==> config.mk <==
export PLATFORM = ihp-sg13g2
export DESIGN_NAME = transpose_pingpong_unit
export DESIGN_NICKNAME = d
export VERILOG_FILES = /design/src/rtl/transpose_pkg.sv /design/src/rtl/transpose_buf_bank.sv /design/src/rtl/transpose_pingpong_unit.sv
export SDC_FILE = /design/constraint.sdc
export NUM_CORES = 2
export LEC_CHECK = 0
export BUFFER_PORTS_ARGS = -buffer_cell sg13g2_buf_2
export CELL_PAD_IN_SITES_DETAIL_PLACEMENT = 0
export CELL_PAD_IN_SITES_GLOBAL_PLACEMENT = 2
export CORE_MARGIN = 22
export CORE_UTILIZATION = 40
export CTS_BUF_LIST = sg13g2_buf_16
export DETAILED_ROUTE_END_ITERATION = 10
export PLACE_DENSITY_LB_ADDON = 0.1
export SYNTH_ARGS = -nofsm -noshare
export SYNTH_HDL_FRONTEND = slang
export SYNTH_SLANG_ARGS = --single-unit
==> constraint.sdc <==
create_clock -name clk -period 3.95 [get_ports clk]
set_input_delay 0.79 -clock clk [delete_from_list [all_inputs] [get_ports clk]]
set_output_delay 0.79 -clock clk [all_outputs]
set_load 0.005 [all_outputs]
==> src/rtl/transpose_pkg.sv <==
// Shared types and helpers for the streaming transpose ring.
package transpose_pkg;

    localparam int PKG_DATA_WIDTH = 16;
    localparam int PKG_MAT_DIM    = 8;

    typedef enum logic [1:0] {
        EMPTY    = 2'd0,
        FILLING  = 2'd1,
        FULL     = 2'd2,
        DRAINING = 2'd3
    } buf_state_e;

    typedef enum logic {
        MODE_TRANSPOSE = 1'b0,
        MODE_BYPASS    = 1'b1
    } mode_e;

    function automatic logic [PKG_DATA_WIDTH-1:0] lane_sel(
        input logic [PKG_MAT_DIM*PKG_DATA_WIDTH-1:0] vec,
        input int unsigned                           idx
    );
        return PKG_DATA_WIDTH'(vec >> (idx * PKG_DATA_WIDTH));
    endfunction

endpackage

==> src/rtl/transpose_buf_bank.sv <==
// One matrix buffer: MAT_DIM stored rows plus the mode latched on row 0.
// Reads return a row (bypass) or a gathered column (transpose).
module transpose_buf_bank
    import transpose_pkg::*;
#(
    parameter int  DATA_WIDTH = PKG_DATA_WIDTH,
    parameter int  MAT_DIM    = PKG_MAT_DIM,
    localparam int IW         = $clog2(MAT_DIM),
    localparam int VW         = MAT_DIM * DATA_WIDTH
) (
    input  logic          clk,
    input  logic          wr_en_i,
    input  logic [IW-1:0] wr_row_i,
    input  logic [VW-1:0] wr_data_i,
    input  logic          mode_we_i,
    input  logic          mode_i,
    input  logic [IW-1:0] rd_idx_i,
    output logic [VW-1:0] rd_data_o,
    output logic          rd_mode_o
);

    logic [VW-1:0] rows_q [MAT_DIM];
    mode_e         mode_q;

    // Storage is intentionally not reset; occupancy state in the top guards it.
    always_ff @(posedge clk) begin
        if (wr_en_i) begin
            rows_q[wr_row_i] <= wr_data_i;
        end
        if (mode_we_i) begin
            mode_q <= mode_e'(mode_i);
        end
    end

    always_comb begin
        rd_data_o = '0;
        if (mode_q == MODE_BYPASS) begin
            rd_data_o = rows_q[rd_idx_i];
        end else begin
            for (int r = 0; r < MAT_DIM; r++) begin
                rd_data_o[r*DATA_WIDTH +: DATA_WIDTH] = lane_sel(rows_q[r], 32'(rd_idx_i));
            end
        end
    end

    assign rd_mode_o = mode_q;

endmodule

==> src/rtl/transpose_pingpong_unit.sv <==
// Ring of NUM_BUF matrix buffers: rows in, columns (or rows in bypass) out.
// state | meaning
// EMPTY    | slot free, may accept row 0
// FILLING  | rows 0..MAT_DIM-2 accepted
// FULL     | all rows stored, waiting for first output beat
// DRAINING | first beat consumed, remaining beats pending
module transpose_pingpong_unit
    import transpose_pkg::*;
#(
    parameter int DATA_WIDTH = 16,
    parameter int MAT_DIM    = 8,
    parameter int NUM_BUF    = 2
) (
    input  logic                          clk,
    input  logic                          rstb,
    input  logic                          s_valid,
    output logic                          s_ready,
    input  logic [MAT_DIM*DATA_WIDTH-1:0] s_data,
    input  logic                          s_mode,
    output logic                          m_valid,
    input  logic                          m_ready,
    output logic [MAT_DIM*DATA_WIDTH-1:0] m_data,
    output logic                          m_last,
    output logic                          m_mode,
    output logic [$clog2(NUM_BUF+1)-1:0]  occupancy
);

    localparam int IW = $clog2(MAT_DIM);
    localparam int PW = $clog2(NUM_BUF);
    localparam int OW = $clog2(NUM_BUF + 1);
    localparam int VW = MAT_DIM * DATA_WIDTH;
    localparam logic [IW-1:0] IDX_LAST = IW'(MAT_DIM - 1);
    localparam logic [PW-1:0] PTR_LAST = PW'(NUM_BUF - 1);

    buf_state_e    state_q [NUM_BUF];
    buf_state_e    state_d [NUM_BUF];
    logic [PW-1:0] wr_ptr_q, wr_ptr_d, rd_ptr_q, rd_ptr_d;
    logic [IW-1:0] wr_row_q, wr_row_d, rd_idx_q, rd_idx_d;
    logic [VW-1:0] bank_data [NUM_BUF];
    logic          bank_mode [NUM_BUF];
    logic          wr_fire, rd_fire;

    // Handshakes come from registered slot state only; rstb gates them off during reset.
    assign s_ready = rstb && (state_q[wr_ptr_q] == EMPTY || state_q[wr_ptr_q] == FILLING);
    assign m_valid = rstb && (state_q[rd_ptr_q] == FULL || state_q[rd_ptr_q] == DRAINING);
    assign wr_fire = s_valid && s_ready;
    assign rd_fire = m_valid && m_ready;

    assign m_data = m_valid ? bank_data[rd_ptr_q] : '0;
    assign m_mode = m_valid && bank_mode[rd_ptr_q];
    assign m_last = m_valid && (rd_idx_q == IDX_LAST);

    for (genvar i = 0; i < NUM_BUF; i++) begin : g_bank
        transpose_buf_bank #(
            .DATA_WIDTH(DATA_WIDTH),
            .MAT_DIM   (MAT_DIM)
        ) u_bank (
            .clk      (clk),
            .wr_en_i  (wr_fire && (wr_ptr_q == PW'(i))),
            .wr_row_i (wr_row_q),
            .wr_data_i(s_data),
            .mode_we_i(wr_fire && (wr_ptr_q == PW'(i)) && (wr_row_q == '0)),
            .mode_i   (s_mode),
            .rd_idx_i (rd_idx_q),
            .rd_data_o(bank_data[i]),
            .rd_mode_o(bank_mode[i])
        );
    end

    always_comb begin
        state_d  = state_q;
        wr_ptr_d = wr_ptr_q;
        rd_ptr_d = rd_ptr_q;
        wr_row_d = wr_row_q;
        rd_idx_d = rd_idx_q;
        if (wr_fire) begin
            wr_row_d = (wr_row_q == IDX_LAST) ? '0 : wr_row_q + 1'b1;
            if (wr_row_q == '0) begin
                state_d[wr_ptr_q] = FILLING;
            end
            if (wr_row_q == IDX_LAST) begin
                state_d[wr_ptr_q] = FULL;
                wr_ptr_d          = (wr_ptr_q == PTR_LAST) ? '0 : wr_ptr_q + 1'b1;
            end
        end
        // Write and read slots never coincide, so both updates can apply together.
        if (rd_fire) begin
            rd_idx_d = (rd_idx_q == IDX_LAST) ? '0 : rd_idx_q + 1'b1;
            if (rd_idx_q == '0) begin
                state_d[rd_ptr_q] = DRAINING;
            end
            if (rd_idx_q == IDX_LAST) begin
                state_d[rd_ptr_q] = EMPTY;
                rd_ptr_d          = (rd_ptr_q == PTR_LAST) ? '0 : rd_ptr_q + 1'b1;
            end
        end
    end

    always_ff @(posedge clk) begin
        if (!rstb) begin
            for (int i = 0; i < NUM_BUF; i++) begin
                state_q[i] <= EMPTY;
            end
            wr_ptr_q <= '0;
            rd_ptr_q <= '0;
            wr_row_q <= '0;
            rd_idx_q <= '0;
        end else begin
            state_q  <= state_d;
            wr_ptr_q <= wr_ptr_d;
            rd_ptr_q <= rd_ptr_d;
            wr_row_q <= wr_row_d;
            rd_idx_q <= rd_idx_d;
        end
    end

    always_comb begin
        occupancy = '0;
        if (rstb) begin
            for (int i = 0; i < NUM_BUF; i++) begin
                if (state_q[i] == FULL || state_q[i] == DRAINING) begin
                    occupancy = occupancy + OW'(1);
                end
            end
        end
    end

endmodule

==> results.rst <==
.. list-table::
   :header-rows: 1

   * - Metric
     - Value
   * - Synth-to-layout area growth
     - 17.1%
   * - Worst skew pair latency
     - 0.46 ns
   * - Post-layout min period
     - 3.69 ns
   * - Initial cell density of the core
     - 40.2%
   * - Flip-flop cell with the highest count after synthesis
     - sg13g2_dfrbpq_1
   * - CTS tree
     - done
   * - Slowest library cell on the worst path
     - sg13g2_a21oi_1
   * - Core outline area
     - 507,000 um2
   * - Total power per unit cell area
     - 228 nW/um2
   * - Sequential area share after synthesis
     - 49.5%
   * - 1st-pass router iterations
     - 5
   * - Violated checks
     - max-fanout violations
   * - Worst hold path type
     - flop to flop
   * - Pin count of the biggest net entering global routing
     - 9
   * - Internal Dissipation
     - 0.0447 W
   * - Critical path cell sequence
     - buf_8, buf_2, buf_1, or2_2, buf_4, buf_4, nor2_1, nor4_1, a221oi_1, a21oi_1, buf_2
   * - Total routing resource utilization after global routing
     - 14.6%
   * - Total DRC errors in the routed layout
     - 0
   * - Overall Power
     - 0.0546 W
   * - Period utilization
     - 93.4%
   * - Final RePlAce weighted congestion
     - 0.553
   * - Logic pwr share
     - 6.8%
   * - Num tapcells
     - 0
   * - Fraction of layout cells with a size suffix above 1
     - 10.4%
   * - Hold bufs inserted after CTS
     - 0
   * - Via count of the first global-routing pass
     - 83,251
   * - Max-cap violation count
     - 0
   * - Count of pins over their slew limit
     - 0
   * - Detailed placer's ending HPWL
     - 543,000 um
   * - Top-level I/O count
     - 267
   * - Chip Height
     - 758 um
   * - Number of nets with antenna violations after routing
     - 0
   * - Routed vias/inst
     - 6.94
   * - Pins over their fanout limit
     - 5
   * - Worst Path Class, Setup
     - flop to output pin
   * - Syn Area/Cell
     - 24.8 um2
   * - Clock sink count
     - 2,063
   * - Top fanout value on the critical path
     - 8
   * - Detailed router's first-iteration violation count
     - 5,539
   * - Worst hold slack
     - 0.326 ns
   * - Setup crit end
     - m_data[77]
   * - Cell variety after synth
     - 36
   * - Final setup skew
     - 0.0182 ns
   * - Worst endpoint data arrival time
     - 2.90 ns
   * - Synthesized instance count
     - 8,236
   * - Startpoint of the lowest-slack hold path
     - g_bank[0].u_bank.rows_q[7][77]
   * - Worst R2R Setup Slack
     - 1.54 ns
   * - Required time reported for the critical path endpoint
     - 3.16 ns
   * - Worst r2r src
     - wr_row_q[2]
   * - Total of flip-flops plus latches after synthesis
     - 2,063
   * - Startpoint kind of the worst setup timing path
     - flop
   * - Leakage
     - 18,200 nW
   * - Total number of yosys warnings
     - 1
   * - TritonCTS buffer count
     - 331
   * - Width of the die
     - 758 um
   * - Wire length of the first global-routing pass
     - 891,000 um
   * - Final count of hold timing violations
     - 0
   * - Type of destination of the critical path
     - output pin
   * - Net switching power
     - 0.00983 W
   * - Destination of the worst register-to-register timing path
     - g_bank[0].u_bank.rows_q[6][63]
   * - Clock share of power
     - 36.1%
   * - Grt total ovfl
     - 0
   * - RSZ-0062 raised after global routing
     - yes
   * - Final nets
     - 11,530
   * - Initial antenna violation count
     - 76
   * - Clock buffer depth
     - 4
   * - Switching power share of the total
     - 18.0%
   * - Clock-pin slew reported for the worst setup and hold paths after clock tree synthesis
     - 0.03 ns
   * - Detail-routed net length per standard cell
     - 58.8 um
   * - CTS H-tree depth
     - 6
   * - Buffer cell driving the clock tree root
     - sg13g2_buf_16
   * - Std-Cell Rows
     - 188
   * - Total die area
     - 575,000 um2
   * - Number of vias in the routed layout
     - 79,490
   * - Tightest Pin Transition
     - 0.955 ns
   * - Largest stage delay, worst path
     - 0.31 ns
   * - Largest voltage drop on the vdd net
     - 0.00553 V
   * - Run status
     - finished, violations left
   * - Seq pwr share
     - 57.1%
   * - Total standard cell area after synthesis
     - 204,000 um2
   * - Relative slew margins
     - 61.9%
   * - Detailed Route WL
     - 673,000 um
   * - F_max
     - 271 MHz
   * - Number of port buffers
     - 266
   * - R2R depth
     - 7
   * - Final setup violation count
     - 0
state kept, by name, summed over array words and instances (netlist names), named ones only:
name / flops
g_bank.u_bank.rows_q: 2048
rd_idx_q: 3
rd_ptr_q: 1
g_bank.u_bank.rd_mode_o: 2
wr_ptr_q: 1
state_q: 2
wr_row_q: 3
logic make-up after synthesis:
kind of cell | count (synthesis) | synth area share (%)
multiplexers | 3281 | 35.9
flip-flops | 2063 | 49.5
AO/OA/AOI/OAI | 1050 | 5.21
buffers and inverters | 1014 | 5.88
AND/OR/NAND/NOR | 819 | 3.43
XOR/XNOR | 8 | 0.0569
other | 1 | 0.00356
synthesized netlist by cell type (all sizes together), types with 3 or more instances:
cell type	instances	share of area [%]
a22oi	240	1.3
nor2b	11	0.049
buf	999	5.8
a21oi	303	1.3
nand4	6	0.032
xnor2	6	0.043
a221oi	126	0.90
nor2	364	1.3
nand2b	174	0.77
nor3	26	0.12
mux2	2594	23
nor4	96	0.52
mux4	687	13
and2	41	0.18
dfrbpq	2063	50
nand3	19	0.084
nand2	17	0.064
or3	3	0.019
or4	4	0.028
or2	55	0.24
inv	15	0.043
o21ai	381	1.7
timing repair:
item,4_1_cts,5_1_grt
pin swaps,15,22
setup endpoints to repair,125,97
cloned,0,0
setup buffers,8,5
resized for setup,266,128
per-stage QoR:
stage | utilization (%) | area, um2 | setup WS (ns) | std cells | TNS (ns)
global route | 47.1 | 239000 | -0.144 | 11417 | -0.180
CTS | 46.9 | 238000 | -0.112 | 11405 | -0.112
finish | 47.1 | 239000 | 0.261 | 11447 | 0
global placement | 43.7 | 221000 | -1.09 | 11051 | -3.33
floorplan | - | 219000 | 1.75 | 10298 | 0
detailed placement | 43.7 | 221000 | -1.06 | 11051 | -3.89
cell usage in the layout (no fill, tap or decap), types with 3 or more instances in the layout:
cell,n
sg13g2_nor3_1,22
sg13g2_buf_8,51
sg13g2_buf_4,104
sg13g2_tiehi,2063
sg13g2_a221oi_1,126
sg13g2_buf_1,995
sg13g2_nand2_1,10
sg13g2_mux2_1,2594
sg13g2_nor4_2,11
sg13g2_nor2_1,355
sg13g2_mux4_1,687
sg13g2_antennanp,37
sg13g2_nand2_2,7
sg13g2_nor2_2,9
sg13g2_a22oi_1,240
sg13g2_nor3_2,4
sg13g2_a21oi_1,275
sg13g2_and2_1,38
sg13g2_dfrbpq_1,2061
sg13g2_nor2b_1,11
sg13g2_o21ai_1,381
sg13g2_inv_1,11
sg13g2_nand4_1,6
sg13g2_nor4_1,85
sg13g2_buf_2,614
sg13g2_or4_1,4
sg13g2_or2_1,53
sg13g2_buf_16,346
sg13g2_a21oi_2,28
sg13g2_and2_2,3
sg13g2_nand3_1,19
sg13g2_or3_1,3
sg13g2_inv_2,5
sg13g2_xnor2_1,6
sg13g2_nand2b_1,174
power by group through the flow:
stage | Clock (W) | Sequential, W | Combinational [W]
3_3_place_gp | 0 | 0.0313 | 0.00359
3_5_place_dp | 0 | 0.0313 | 0.00359
4_1_cts | 0.0196 | 0.0311 | 0.00364
5_1_grt | 0.0204 | 0.0313 | 0.00402
6_report | 0.0197 | 0.0311 | 0.00373
2_1_floorplan | 0 | 0.0309 | 0.00256
worst max-delay path, delay by kind of cell (launching register included):
family,cells,cell delay (ns)
buffers and inverters,6,1.13
and+or+nand+nor,3,0.61
AOI/OAI and AO/OA,2,0.49
DFF,1,0.19
final cells by class:
| cell class | count | area (um2) |
|---|---|---|
| Fill cell | 28191 | 268000 |
| Sequential cell | 2063 | 101000 |
| Multi-Input combinational cell | 5158 | 91300 |
| Clock buffer | 345 | 15600 |
| Timing Repair Buffer | 1765 | 15500 |
| Tie cell | 2063 | 15000 |
| Antenna cell | 37 | 201 |
| Inverter | 15 | 90.7 |
| Clock inverter | 1 | 5.44 |
layer usage:
layer | routed length, um | track usage (%) | vias up
Metal1 | - | - | 37623
Metal2 | 316000 | 32.2 | 39254
Metal3 | 328000 | 25.9 | 2462
Metal5 | 3050 | 0.149 | -
Metal4 | 25400 | 0.490 | 151
how the worst min path moves through the flow:
| stage | endpoint | slack [ns] | cells past startpoint |
|---|---|---|---|
| 6_report | g_bank[0].u_bank.rows_q[7][77] | 0.33 | 1 |
| 3_3_place_gp | g_bank[0].u_bank.rows_q[3][39] | 0.32 | 1 |
| 2_1_floorplan | g_bank[0].u_bank.rows_q[0][103] | 0.31 | 1 |
| 3_5_place_dp | g_bank[0].u_bank.rows_q[4][1] | 0.32 | 1 |
| 4_1_cts | g_bank[0].u_bank.rows_q[3][52] | 0.31 | 2 |
| 5_1_grt | g_bank[0].u_bank.rows_q[3][52] | 0.33 | 2 |
Power figures use the tool's default switching activity.
